<file path="config.mk">
export PLATFORM = ihp-sg13g2
export DESIGN_NAME = sdio_master
export DESIGN_NICKNAME = d
export VERILOG_FILES = /design/src/rtl/sdio_master_pkg.sv /design/src/rtl/sdio_sclk_gen.sv /design/src/rtl/sdio_master.sv
export SDC_FILE = /design/constraint.sdc
export NUM_CORES = 1
export LEC_CHECK = 0
export BUFFER_PORTS_ARGS = -buffer_cell sg13g2_buf_2
export CAP_MARGIN = 20
export CORE_MARGIN = 24
export CORE_UTILIZATION = 56
export CTS_CLUSTER_DIAMETER = 50
export DETAILED_ROUTE_END_ITERATION = 10
export PLACE_DENSITY_LB_ADDON = 0.25
export SETUP_SLACK_MARGIN = 0.1
export SYNTH_ARGS = -nofsm -noshare
export SYNTH_HDL_FRONTEND = slang
export SYNTH_HIERARCHICAL = 1
export SYNTH_SLANG_ARGS = --single-unit
</file>
<file path="constraint.sdc">
create_clock -name clk -period 1.5 [get_ports clk]
set_input_delay 0.075 -clock clk [delete_from_list [all_inputs] [get_ports clk]]
set_output_delay 0.075 -clock clk [all_outputs]
set_load 0.05 [all_outputs]
</file>
<file path="src/rtl/sdio_master_pkg.sv">
// rtl/sdio_master_pkg.sv - shared types and helpers for the 3-wire serial master
package sdio_master_pkg;

    typedef enum logic [1:0] {
        IDLE,
        SHIFT,
        CSHIGH
    } state_e;

    localparam logic SDIO_RD = 1'b1;
    localparam logic SDIO_WR = 1'b0;

    function automatic int frame_len(input int addr_w, input int data_w);
        return 1 + addr_w + data_w;
    endfunction

endpackage

</file>
<file path="src/rtl/sdio_sclk_gen.sv">
// rtl/sdio_sclk_gen.sv - half-period counter producing sclk and edge strobes
module sdio_sclk_gen #(
    parameter int CLK_DIV = 4,
    parameter int CW      = $clog2(CLK_DIV)
) (
    input  logic          clk,
    input  logic          rst_n,
    input  logic          en_i,
    output logic          sclk_o,
    output logic          rise_stb_o,
    output logic          fall_stb_o,
    output logic [CW-1:0] cnt_o
);

    localparam logic [CW-1:0] CNT_LAST = CW'(CLK_DIV - 1);

    logic [CW-1:0] cnt_q;
    logic          sclk_q;
    logic          wrap;

    assign wrap       = en_i && (cnt_q == CNT_LAST);
    assign rise_stb_o = wrap && !sclk_q;
    assign fall_stb_o = wrap && sclk_q;
    assign sclk_o     = sclk_q;
    assign cnt_o      = cnt_q;

    always_ff @(posedge clk or negedge rst_n) begin
        if (!rst_n) begin
            cnt_q  <= '0;
            sclk_q <= 1'b0;
        end else if (!en_i) begin
            cnt_q  <= '0;
            sclk_q <= 1'b0;
        end else if (wrap) begin
            cnt_q  <= '0;
            sclk_q <= ~sclk_q;
        end else begin
            cnt_q  <= cnt_q + 1'b1;
        end
    end

endmodule

</file>
<file path="src/rtl/sdio_master.sv">
// rtl/sdio_master.sv - command-to-frame serialiser for the 3-wire register bus
module sdio_master
    import sdio_master_pkg::*;
#(
    parameter int CLK_DIV = 4,
    parameter int ADDR_W  = 7,
    parameter int DATA_W  = 8
) (
    input  logic              clk,
    input  logic              rst_n,
    input  logic              cmd_valid,
    output logic              cmd_ready,
    input  logic              cmd_rnw,
    input  logic [ADDR_W-1:0] cmd_addr,
    input  logic [DATA_W-1:0] cmd_wdata,
    output logic              rsp_valid,
    output logic [DATA_W-1:0] rsp_rdata,
    output logic              sclk,
    output logic              cs_n,
    output logic              sdio_o,
    output logic              sdio_oe,
    input  logic              sdio_i
);

    localparam int N  = frame_len(ADDR_W, DATA_W);
    localparam int BW = $clog2(N + 1);
    localparam int CW = $clog2(CLK_DIV);
    localparam logic [BW-1:0] BIT_LAST = BW'(N - 1);
    localparam logic [BW-1:0] BIT_TA   = BW'(ADDR_W);
    localparam logic [CW-1:0] CS_LAST  = CW'(CLK_DIV - 2);

    if (CLK_DIV < 2) begin : g_bad_div
        $error("sdio_master: CLK_DIV must be >= 2");
    end

    state_e            state_q, state_d;
    logic              rnw_q, rnw_d;
    logic [N-2:0]      tx_q, tx_d;
    logic [DATA_W-1:0] rx_q, rx_d;
    logic [BW-1:0]     bit_q, bit_d;
    logic              cs_n_q, cs_n_d;
    logic              sdio_o_q, sdio_o_d;
    logic              sdio_oe_q, sdio_oe_d;
    logic              rsp_valid_q, rsp_valid_d;
    logic [DATA_W-1:0] rsp_rdata_q, rsp_rdata_d;

    logic          gen_en, rise_stb, fall_stb;
    logic [CW-1:0] gen_cnt;

    assign gen_en = (state_q != IDLE);

    sdio_sclk_gen #(.CLK_DIV(CLK_DIV), .CW(CW)) u_sclk_gen (
        .clk        (clk),
        .rst_n      (rst_n),
        .en_i       (gen_en),
        .sclk_o     (sclk),
        .rise_stb_o (rise_stb),
        .fall_stb_o (fall_stb),
        .cnt_o      (gen_cnt)
    );

    always_comb begin
        state_d     = state_q;
        rnw_d       = rnw_q;
        tx_d        = tx_q;
        rx_d        = rx_q;
        bit_d       = bit_q;
        cs_n_d      = cs_n_q;
        sdio_o_d    = sdio_o_q;
        sdio_oe_d   = sdio_oe_q;
        rsp_valid_d = 1'b0;
        rsp_rdata_d = rsp_rdata_q;
        case (state_q)
            IDLE: begin
                if (cmd_valid) begin
                    state_d   = SHIFT;
                    rnw_d     = cmd_rnw;
                    tx_d      = {cmd_addr, cmd_wdata};
                    rx_d      = '0;
                    bit_d     = '0;
                    cs_n_d    = 1'b0;
                    sdio_oe_d = 1'b1;
                    sdio_o_d  = cmd_rnw;
                end
            end
            SHIFT: begin
                // Only a released line is sampled, so slave-side X never enters rx.
                if (rise_stb && !sdio_oe_q) begin
                    rx_d = {rx_q[DATA_W-2:0], sdio_i};
                end
                if (fall_stb) begin
                    bit_d = bit_q + 1'b1;
                    if (bit_q == BIT_LAST) begin
                        state_d     = CSHIGH;
                        cs_n_d      = 1'b1;
                        sdio_oe_d   = 1'b0;
                        sdio_o_d    = 1'b0;
                        rsp_valid_d = 1'b1;
                        rsp_rdata_d = (rnw_q == SDIO_WR) ? '0 : rx_q;
                    end else if (rnw_q == SDIO_RD && bit_q == BIT_TA) begin
                        sdio_oe_d = 1'b0;
                        sdio_o_d  = 1'b0;
                    end else if (sdio_oe_q) begin
                        sdio_o_d = tx_q[N-2];
                        tx_d     = tx_q << 1;
                    end
                end
            end
            CSHIGH: begin
                // Leave one cycle early so the next accept edge lands a half-period after cs_n rose.
                if (gen_cnt == CS_LAST) begin
                    state_d = IDLE;
                end
            end
            default: state_d = IDLE;
        endcase
    end

    always_ff @(posedge clk or negedge rst_n) begin
        if (!rst_n) begin
            state_q     <= IDLE;
            rnw_q       <= 1'b0;
            tx_q        <= '0;
            rx_q        <= '0;
            bit_q       <= '0;
            cs_n_q      <= 1'b1;
            sdio_o_q    <= 1'b0;
            sdio_oe_q   <= 1'b0;
            rsp_valid_q <= 1'b0;
            rsp_rdata_q <= '0;
        end else begin
            state_q     <= state_d;
            rnw_q       <= rnw_d;
            tx_q        <= tx_d;
            rx_q        <= rx_d;
            bit_q       <= bit_d;
            cs_n_q      <= cs_n_d;
            sdio_o_q    <= sdio_o_d;
            sdio_oe_q   <= sdio_oe_d;
            rsp_valid_q <= rsp_valid_d;
            rsp_rdata_q <= rsp_rdata_d;
        end
    end

    assign cmd_ready = (state_q == IDLE);
    assign cs_n      = cs_n_q;
    assign sdio_o    = sdio_o_q;
    assign sdio_oe   = sdio_oe_q;
    assign rsp_valid = rsp_valid_q;
    assign rsp_rdata = rsp_rdata_q;

endmodule

</file>
# Yosys cells after proc, flatten, opt, wreduce, memory -nomap -nowiden
# Index checks and enable logic that the tools add are counted.
# op_classes
div	0
mul	0
n_eq_ne	17
addsub	2
mux	40
n_reduce_logical	19
n_shift	0
order_cmp	0
bitwise	1
# ops
cell	count
$mux 15	5
$pmux 15 s2	1
$mux 8	3
$ne 2x2->1 const B	9
$mux 1	17
$pmux 8 s2	1
$reduce_and 4->1	4
$mux 2	6
$mux 5	2
$pmux 5 s2	1
$reduce_and 3->1	3
$eq 2x2->1 const B	3
$pmux 1 s2	3
$pmux 2 s3	1
$reduce_and 6->1	1
$add 5x1->5 const B	1
$eq 5x3->1 const B	1
$eq 5x4->1 const B	1
$logic_and 1x1->1	5
$ne 4x4->1 const B	1
$reduce_bool 2->1	2
$ne 3x3->1 const B	1
$add 2x1->2 const B	1
$eq 2x1->1 const B	1
other kinds (4)	5
# word_totals
mem_bits_rw	0
romBits	0
n_memories	0
regBits	46
latchBits	0

# Depth between registers and ports, before layout
# Gate-level depths: netlist (run 1).
# depth
depth_word	6
mapped_depth	9

# Hierarchy
# The synthesis (run 1) kept the hierarchy.
# by_module_without_submodules
module	cells_per_inst	n_inst	area_per_inst_um2	seq_area_each_um2
sdio_master	186	1	3695.9	2106.5
sdio_sclk_gen	14	1	255.8	147.0

# Least setup slack after synthesis (run 1)
# No wires, ideal clock.
# synth_path
path_kind	register to register
startpoint	register state_q[0]
endpoint	register tx_q[14]
arrival_ps	1244
t_required_ps	1382
path_slack_ps	138
stages_incl_launch_ff	10
synth_period_minus_slack_ps	1362
setup_time_ps	118
cell_sequence	dfrbpq_1 > buf_2 > or2_1 > nand3_1 > nor2_1 > nand2_1 > nor3_1 > a21oi_2 > buf_8 > mux2_1
# synth_via
elab_chain_cells	5
# synth_lines
item	line	source
from (decl)	sdio_master.sv:36	state_e state_q, state_d;
from (signal assigned)	sdio_master.sv:132	state_q <= state_d;
$reduce_bool 2->1	sdio_master.sv:50	assign gen_en = (state_q != IDLE);
net gen_en	sdio_master.sv:47	logic gen_en, rise_stb, fall_stb;
$logic_and 1x1->1	sdio_sclk_gen.sv:21	assign wrap = en_i && (cnt_q == CNT_LAST);
$logic_and 1x1->1	sdio_sclk_gen.sv:23	assign fall_stb_o = wrap && sclk_q;
net fall_stb	sdio_master.sv:47	
$ne 2x2->1 (no line)	n/a	
$reduce_and 6->1 (no line)	n/a	
to (signal assigned)	sdio_master.sv:134	tx_q <= tx_d;
to (decl)	sdio_master.sv:38	logic [N-2:0] tx_q, tx_d;
# The timed path passes the listed nets, and every way through them passes these cells.
# A chain may end at the register's enable or synchronous reset.

# Worst setup path after layout (run 1)
# layout_path
startpoint	register state_q[1]
endpoint	register rx_q[3]
# layout_via
elab_chain_cells	6
# layout_lines
item	line	source
$reduce_bool 2->1	sdio_master.sv:50	
$logic_and 1x1->1	sdio_sclk_gen.sv:21	
$logic_and 1x1->1	sdio_sclk_gen.sv:22	assign rise_stb_o = wrap && !sclk_q;
$logic_and 1x1->1	sdio_master.sv:88	if (rise_stb && !sdio_oe_q) begin
$ne 2x2->1 (no line)	n/a	
$reduce_and 3->1 (no line)	n/a	
to (signal assigned)	sdio_master.sv:135	rx_q <= rx_d;
to (decl)	sdio_master.sv:39	logic [DATA_W-1:0] rx_q, rx_d;
# Several ways; a longest one is shown, not always the timed one.

==> results of run 1 <==
## final timing paths
check,startpoint,end,slack (ns),cells past startpoint
setup / recovery,state_q[1]$_DFFE_PN0P_,rx_q[3]$_DFFE_PN0P_,0.23,6
hold / removal,sdio_i,rx_q[0]$_DFFE_PN0P_,0.02,3
setup reg to reg,state_q[1]$_DFFE_PN0P_,rx_q[3]$_DFFE_PN0P_,0.23,6
hold reg to reg,rsp_rdata[4]$_DFFE_PN0P_,rsp_rdata[4]$_DFFE_PN0P_,0.28,2
max in group asynchronous,rst_n,rsp_rdata[3]$_DFFE_PN0P_,0.97,3
min in group asynchronous,rst_n,bit_q[0]$_DFFE_PN0P_,0.07,1
## cells in the mapped netlist (3+ instances only)
library cell,instances,share of area
nand2_1,20,0.037
mux2_1,27,0.12
inv_1,16,0.022
mux2_2,5,0.025
dfrbpq_1,46,0.57
a21o_1,5,0.016
nand3_1,11,0.025
a21oi_1,3,0.0069
buf_2,3,0.0069
nor2_1,7,0.013
nor2b_1,4,0.0092
o21ai_1,21,0.048
nand2b_1,4,0.0092
xor2_1,3,0.011
and2_1,4,0.0092
## kinds of logic after synthesis
group	count (synthesis)	synth area share
and+or+nand+nor	62	0.1364
muxes	32	0.1492
DFF	46	0.5703
buffers and inverters	25	0.05188
AOI/OAI and AO/OA	32	0.08126
xor gates and xnor gates	3	0.01102
## placed cells by master (no fill, tap or decap), drive strengths merged, types with 5 or more instances in the layout
cell,n
nor2,8
nand3,11
a21oi,5
mux2,32
nand2,21
o21ai,21
buf,66
dfrbpq,46
a21o,5
inv,18
## worst max-delay path, stage by stage, from the launching register on
cell and delay (ns):
dfrbpq_1 0.18, buf_1 0.14, nor2b_1 0.18, buf_1 0.22
buf_1 0.21, nand3_1 0.14, o21ai_1 0.06
## final cells by class
cell class | count | share of cell area
timing repair buffer | 57 | 0.1079
clock inverter | 2 | 0.002434
sequential | 46 | 0.5039
multi-input combinational | 129 | 0.3371
clock buffer | 9 | 0.02921
inverter | 16 | 0.01947
## metrics by stage
stage | cells | hold slack [ns] | total power, mW | setup slack [ns]
final | 259 | 0.02068 | 3.613 | 0.2307
after global routing | 259 | 0.004359 | 3.804 | 0.09013
after CTS | 257 | 0.009402 | 3.622 | 0.1051
after detailed placement | 246 | 0.2576 | 3.138 | 0.1211
after global placement | 246 | 0.2530 | 3.110 | 0.1672
after floorplan | 200 | 0.1720 | 2.941 | 0.1380
## per-layer routing
metal,wire (um),GRT usage
Metal2,3417,0.1294
Metal3,2784,0.08386
Metal5,28,0
Metal4,43,0
## sequential cells by signal, indices dropped and copies added, names as in the netlist, 2 cells and up
name and count:
bit_q 5, u_sclk_gen/cnt_o 2, state_q 2, rx_q 8, tx_q 15, rsp_rdata 8
## what timing repair did
action | in CTS | in global routing
gates resized for setup | 0 | 6
setup endpoints to repair | 0 | 28
setup buffers | 0 | 2
## power by group
part / internal (mW) / switching, mW / total [mW]
logic: 0.415 / 0.390 / 0.805
clock network: 0.224 / 0.260 / 0.485
registers: 2.16 / 0.165 / 2.32
==> run_results.csv, run 1 <==
group,metric,value,unit
placement,placed_area,0.004297,mm^2
run,max-cap-violations,0,
clock_tree,cts_tree,"built",
floorplan,fp.coreArea,0.006668,mm^2
global_routing,grt_usage,0.05203,
placement,portBuffers,33,
final_layout,diodes,0,
timing,post-route-period-util,0.8462,
global_routing,grt_max_degree,9,
logic_synthesis,synth.distinct_cells,30,
outcome,outcome,"complete, no violations",
critical_path,worstPathArrival,1.37,ns
routing,routed_wl,6.274,mm
clock_tree,cts.sinks,46,
placement,place_congestion,0.5026,
final_layout,fin_util,0.6707,
global_routing,gr-total-overflow,0,
critical_path,start_kind,"flip-flop",
floorplan,die_width,132.0,um
power_and_ir_drop,p_per_area,807.9,mW/mm^2
timing,clock_skew,0.006728,ns
routing,drtIter0Drc,60,
routing,ant_nets,0,
timing,max_freq,787.9,MHz
final_layout,final-seq-area,0.002253,mm^2
global_routing,antenna_found_initial,0,
critical_path,worstPathRequired,1.60,ns
routing,drc,0,
final_layout,drive_above_1_share,0.2278,
global_routing,grt_first_pass_wirelength,10.21,mm
timing,finalHoldViolCount,0,
floorplan,die_h,132.0,um
routing,routedWlPerCell,24.22,um
timing,maxSlewViolCount,0,
critical_path,cp_max_fo,8,
routing,via_per_inst,5.853,
hold_path,hold_class,"in2reg",
clock_tree,cts.path.max_buffers,2,
clock_tree,htreeDepth,3,
logic_synthesis,syn_avg_cell_area,19.76,um^2
logic_synthesis,ys_seq_elements,46,
timing,drv_fanout,0,
placement,dp_hpwl,4.814,mm
timing,setup_tns,0,ns
floorplan,initial_utilization,0.5927,
routing,drt_pre_antenna_iters,4,
clock_tree,clock_latency,0.23,ns
floorplan,num_io_pins,34,
global_routing,grt_pass1_vias,1668,
timing,worstMarginPinSlew,0.2285,ns
critical_path,worstSetupPathType,"reg2reg",
logic_synthesis,synth.cell_area,0.003952,mm^2
floorplan,num_rows,21,
clock_tree,cts_hold_buf,0,
final_layout,finish.instance_area,0.004473,mm^2
routing,dr_total_vias,1516,
logic_synthesis,synth_cells,200,
clock_tree,clk_pin_slew,0.05,ns
logic_synthesis,syn_nets,220,
floorplan,dieArea,0.01743,mm^2
timing,timing.final.crit_period,1.269,ns
final_layout,multi_input_area,0.001508,mm^2
logic_synthesis,ys_warn_count,4,
floorplan,taps,0,
clock_tree,cts_buffers,9,
final_layout,layout.nets,279,
timing,finalSetupViolCount,0,
final_layout,fillCellCount,325,
final_layout,synthToLayoutAreaGrowth,13.18,%
critical_path,endpoint_kind,"flip-flop",
power_and_ir_drop,peakVddDrop,7150,uV
clock_tree,cts_root_buffer,"buf_4",
power_and_ir_drop,leakagePower,164.2,nW
logic_synthesis,synth_flop_cell,"dfrbpq_1",
logic_synthesis,yosysSeqAreaShare,0.5703,
timing,max_slew_margin,0.9089,
timing,rsz0062_at_grt,"true",
Note: power is estimated with default switching activity, not from simulation.
==> run 2, diff against run 1 <==
clock period = 1.28 ns   (was 1.5 ns; I/O delays follow)
==> run_results.csv, run 2 (synthesis gave the netlist of run 1 again) <==
group,metric,value,unit
final_layout,largest_reg_flops,15,
critical_path,crit_path_max_incr_delay,0.31,ns
final_layout,synthToLayoutAreaGrowth,18.09,%
final_layout,final_common_cell,"dfrbpq_1",
timing,maxSlewViolCount,0,
clock_tree,clk_pin_slew,0.05,ns
power_and_ir_drop,peakVddDrop,6157,uV
timing,worstMarginPinSlew,0.2227,ns
floorplan,fp.coreArea,0.006668,mm^2
critical_path,rrSetupSlack,0.10,ns
routing,routed_wl,6.416,mm
outcome,outcome,"complete, no violations",
clock_tree,cts.sinks,46,
timing,drv_fanout,0,
final_layout,layout.nets,288,
routing,drtIter0Drc,96,
clock_tree,cts_buffers,9,
placement,dp_hpwl,4.804,mm
global_routing,grt_max_degree,9,
timing,finalSetupViolCount,0,
floorplan,die_h,132.0,um
routing,metal3WireLength,2.820,mm
timing,clock_skew,0.005694,ns
routing,via_per_inst,5.733,
run,max-cap-violations,0,
routing,ant_nets,0,
hold_path,hold_class,"in2async",
critical_path,cp_cell_sequence,"or2_1 -> nand3_1 -> nor2_2 -> inv_1 -> or4_1 -> buf_8 -> o21ai_1",
routing,drc,0,
floorplan,dieArea,0.01743,mm^2
final_layout,final_cell_mix,"45 x dfrbpq_1, 41 x buf_2, 27 x mux2_1, 24 x buf_1, 21 x o21ai_1",
power_and_ir_drop,p_per_area,930.4,mW/mm^2
floorplan,die_width,132.0,um
power_and_ir_drop,finalPower,4.342,mW
routing,routedWlPerCell,23.50,um
routing,wl_metal2,3.503,mm
floorplan,taps,0,
clock_tree,clock_latency,0.23,ns
global_routing,grt_pass1_vias,1686,
global_routing,antenna_found_initial,0,
power_and_ir_drop,leakagePower,150.5,nW
floorplan,initial_utilization,0.5927,
clock_tree,cts.path.max_buffers,2,
critical_path,worstPathRequired,1.38,ns
final_layout,regMostFlops,"tx_q",
global_routing,grt_first_pass_wirelength,10.33,mm
final_layout,diodes,0,
clock_tree,cts_root_buffer,"buf_4",
global_routing,grt_usage,0.05254,
timing,setup_tns,0,ns
critical_path,cp_max_fo,8,
critical_path,worstPathArrival,1.27,ns
global_routing,gr-total-overflow,0,
floorplan,num_rows,21,
timing,max_freq,850.8,MHz
timing,max_slew_margin,0.9112,
placement,place_congestion,0.5120,
routing,dr_total_vias,1565,
placement,portBuffers,33,
timing,post-route-period-util,0.9183,
timing,rsz0062_at_grt,"true",
timing,timing.final.crit_period,1.175,ns
critical_path,endpoint_kind,"flip-flop",
timing,finalHoldViolCount,0,
floorplan,num_io_pins,34,
routing,dr_wl_metal4,92,um
clock_tree,cts_tree,"built",
critical_path,crit_slowest_cell,"or4_1",
clock_tree,htreeDepth,3,
critical_path,start_kind,"flip-flop",
critical_path,worstSetupPathType,"reg2reg",
routing,drt_pre_antenna_iters,3,
final_layout,drive_above_1_share,0.2637,
run 2: final cells by class:
cell class	instances	area, um^2
flip-flops and latches	46	2255
multi-input cells	129	1530
repair buffers	66	616.9
clock inverters	2	10.89
clock buffers	14	166.9
fillers	325	2001
inverters	16	87.09
run 2: final timing paths:
path | startpoint | endpoint | cells past startpoint
max | state_q[0]$_DFFE_PN0P_ | rsp_rdata[0]$_DFFE_PN0P_ | 7
min | rst_n | u_sclk_gen/cnt_o[1]$_DFF_PN0_ | 1
max reg2reg | state_q[0]$_DFFE_PN0P_ | rsp_rdata[0]$_DFFE_PN0P_ | 7
min reg2reg | rsp_rdata[5]$_DFFE_PN0P_ | rsp_rdata[5]$_DFFE_PN0P_ | 2
max in group asynchronous | rst_n | tx_q[10]$_DFFE_PN0P_ | 3
min in group clk | cmd_valid | sdio_oe$_DFFE_PN0P_ | 3
run 2: metal layers:
layer / global-route usage / up-vias / share of wire
Metal3: 0.08305 / 15 / 0.44
Metal5: 0 / - / 0
Metal1: - / 857 / -
Metal4: 0 / 0 / 0.014
Metal2: 0.1328 / 693 / 0.55
run 2: power breakdown:
| group | switching [mW] | internal (mW) | total (mW) |
|---|---|---|---|
| Combinational | 0.481 | 0.521 | 1.00 |
| Sequential | 0.186 | 2.53 | 2.71 |
| Clock | 0.319 | 0.307 | 0.626 |
run 2: per-stage QoR:
| stage | cell area [um^2] | setup WS [ns] | hold WS (ns) | cells | util |
|---|---|---|---|---|---|
| finish | 4667 | 0.1046 | 0.04048 | 273 | 0.6999 |
| global route | 4667 | 0.01923 | 0.02123 | 273 | 0.6999 |
| CTS | 4565 | 0.1076 | 0.03089 | 267 | 0.6846 |
| detailed placement | 4362 | 0.1063 | 0.2300 | 249 | 0.6542 |
| global placement | 4362 | 0.1260 | 0.2295 | 249 | 0.6542 |
| floorplan | 4015 | 0.04132 | 0.1610 | 200 | - |
run 2: worst max-delay path: cells and delay by family (launching register included):
kind	cells	cell delay, ns
simple gates	4	0.59
buf+inv	2	0.17
compound gates	1	0.09
flops	1	0.18
run 2: timing repair:
item,4_1_cts,5_1_grt
setup buffers,1,6
setup endpoints to repair,6,37
hold buffers,1,0
gates resized for setup,1,11
pin swaps,1,14
endpoints found under the hold margin,1,0
==> run 3, diff against run 2 <==
RECOVER_POWER = 50   (was not set)
==> run_results.csv, run 3 (synthesis gave the netlist of run 1 again) <==
group,metric,value,unit
outcome,outcome,"complete, no violations",
power_and_ir_drop,p_per_area,933.9,mW/mm^2
clock_tree,cts.sinks,46,
routing,wl_metal2,3.457,mm
final_layout,regMostFlops,"tx_q",
critical_path,endpoint_kind,"flip-flop",
routing,drt_pre_antenna_iters,3,
timing,max_slew_margin,0.9097,
critical_path,crit_family,"simple AND/OR/NAND/NOR gates",
clock_tree,cts.path.max_buffers,2,
final_layout,layout.nets,288,
floorplan,fp.coreArea,0.006668,mm^2
critical_path,cp_num_buf_inv,2,
placement,dp_hpwl,4.804,mm
critical_path,cp_max_fo,8,
timing,rsz0062_at_grt,"true",
global_routing,grt_first_pass_wirelength,10.33,mm
final_layout,largest_reg_flops,15,
timing,worstMarginPinSlew,0.2264,ns
routing,routed_wl,6.386,mm
routing,drc,0,
timing,clock_skew,0.006691,ns
floorplan,die_h,132.0,um
routing,drtIter0Drc,80,
final_layout,fin_util,0.6971,
run,max-cap-violations,0,
power_and_ir_drop,leakagePower,150.8,nW
timing,finalSetupViolCount,0,
hold_path,hold_class,"in2reg",
timing,timing.final.crit_period,1.177,ns
timing,setup_tns,0,ns
final_layout,final_common_cell,"dfrbpq_1",
floorplan,taps,0,
placement,place_congestion,0.5120,
global_routing,antenna_found_initial,0,
critical_path,crit_path_max_incr_delay,0.31,ns
clock_tree,htreeDepth,3,
hold_path,min_from,"cmd_valid",
floorplan,initial_utilization,0.5927,
clock_tree,clk_pin_slew,0.05,ns
routing,top_layer,"Metal4",
routing,dr_total_vias,1571,
clock_tree,clock_latency,0.23,ns
timing,drv_fanout,0,
timing,max_freq,849.4,MHz
routing,metal3WireLength,2.829,mm
global_routing,gr-total-overflow,0,
routing,ant_nets,0,
final_layout,synthToLayoutAreaGrowth,17.63,%
floorplan,dieArea,0.01743,mm^2
timing,maxSlewViolCount,0,
critical_path,worstPathRequired,1.38,ns
global_routing,grt_pass1_vias,1686,
final_layout,fillCellCount,326,
critical_path,worstSetupPathType,"reg2reg",
final_layout,diodes,0,
critical_path,worstSetupStartpoint,"state_q[0]$_DFFE_PN0P_",
routing,routedWlPerCell,23.39,um
global_routing,grt_max_degree,9,
global_routing,grt_usage,0.05254,
critical_path,cp_cell_sequence,"or2_1 -> nand3_1 -> nor2_2 -> inv_1 -> or4_1 -> buf_8 -> o21ai_1",
timing,finalHoldViolCount,0,
critical_path,worstPathArrival,1.28,ns
critical_path,crit_slowest_cell,"or4_1",
final_layout,final_cell_mix,"45 x dfrbpq_1, 34 x buf_1, 31 x buf_2, 27 x mux2_1, 21 x o21ai_1",
clock_tree,cts_tree,"built",
placement,portBuffers,33,
critical_path,r2r-start,"state_q[0]$_DFFE_PN0P_",
critical_path,start_kind,"flip-flop",
clock_tree,cts_buffers,9,
timing,post-route-period-util,0.9198,
routing,via_per_inst,5.755,
final_layout,drive_above_1_share,0.2271,
routing,dr_wl_metal4,99,um
clock_tree,cts_root_buffer,"buf_4",
floorplan,die_width,132.0,um
power_and_ir_drop,peakVddDrop,6491,uV
floorplan,num_rows,21,
floorplan,num_io_pins,34,
run 3: cell count changes in the layout (fill, tap and decap cells not counted):
cell,before,now
buf_2,41,31
buf_1,24,34
run 3: timing repair:
item / in CTS / in global routing
pin swaps: 1 / 14
hold buffers: 1 / 0
gates resized for setup: 1 / 11
endpoints found under the hold margin: 1 / 0
setup endpoints to repair: 6 / 37
setup buffers: 1 / 6
cloned: 0 / 0
run 3: per-layer routing:
metal	global-route usage	up-vias
Metal1	-	858
Metal2	0.1328	696
Metal3	0.08305	17
Metal4	0	0
Metal5	0	-
run 3: per-stage QoR:
stage | instance area (um^2) | power [mW] | hold WS (ns) | worst slack, ns | std cells
5_1_grt | 4648 | 4.561 | 0.03366 | 0.01923 | 273
3_5_place_dp | 4362 | 3.703 | 0.2300 | 0.1063 | 249
6_report | 4648 | 4.341 | 0.04541 | 0.1026 | 273
4_1_cts | 4565 | 4.345 | 0.03089 | 0.1076 | 267
2_1_floorplan | 4015 | 3.470 | 0.1610 | 0.04132 | 200
3_3_place_gp | 4362 | 3.669 | 0.2295 | 0.1260 | 249
run 3: final timing paths:
check / endpoint / slack (ns) / cells past startpoint
max reg2reg: rsp_rdata[0]$_DFFE_PN0P_ / 0.10 / 7
max in group asynchronous: rx_q[5]$_DFFE_PN0P_ / 0.65 / 3
max: rsp_rdata[0]$_DFFE_PN0P_ / 0.10 / 7
min reg2reg: rsp_rdata[6]$_DFFE_PN0P_ / 0.29 / 2
min: sdio_oe$_DFFE_PN0P_ / 0.05 / 3
min in group asynchronous: u_sclk_gen/cnt_o[1]$_DFF_PN0_ / 0.08 / 1
run 3: power breakdown:
part           switching [mW]  internal, mW
sequential              0.186          2.53
clock                   0.320         0.307
combinational           0.481         0.518
total                   0.987          3.35
run 3: layout make-up:
| cell class | instances | area (um^2) | area share |
|---|---|---|---|
| repair buffers | 66 | 598.8 | 0.1288 |
| clock buffers | 14 | 166.9 | 0.03591 |
| inverters | 16 | 87.09 | 0.01874 |
| flip-flops and latches | 46 | 2255 | 0.4852 |
| clock inverters | 2 | 10.89 | 0.002342 |
| multi-input cells | 129 | 1530 | 0.3290 |
run 3: tightest hold or removal path: stages:
cell	delay (ns)
buf_2	0.07
a21oi_1	0.08
a21oi_1	0.04
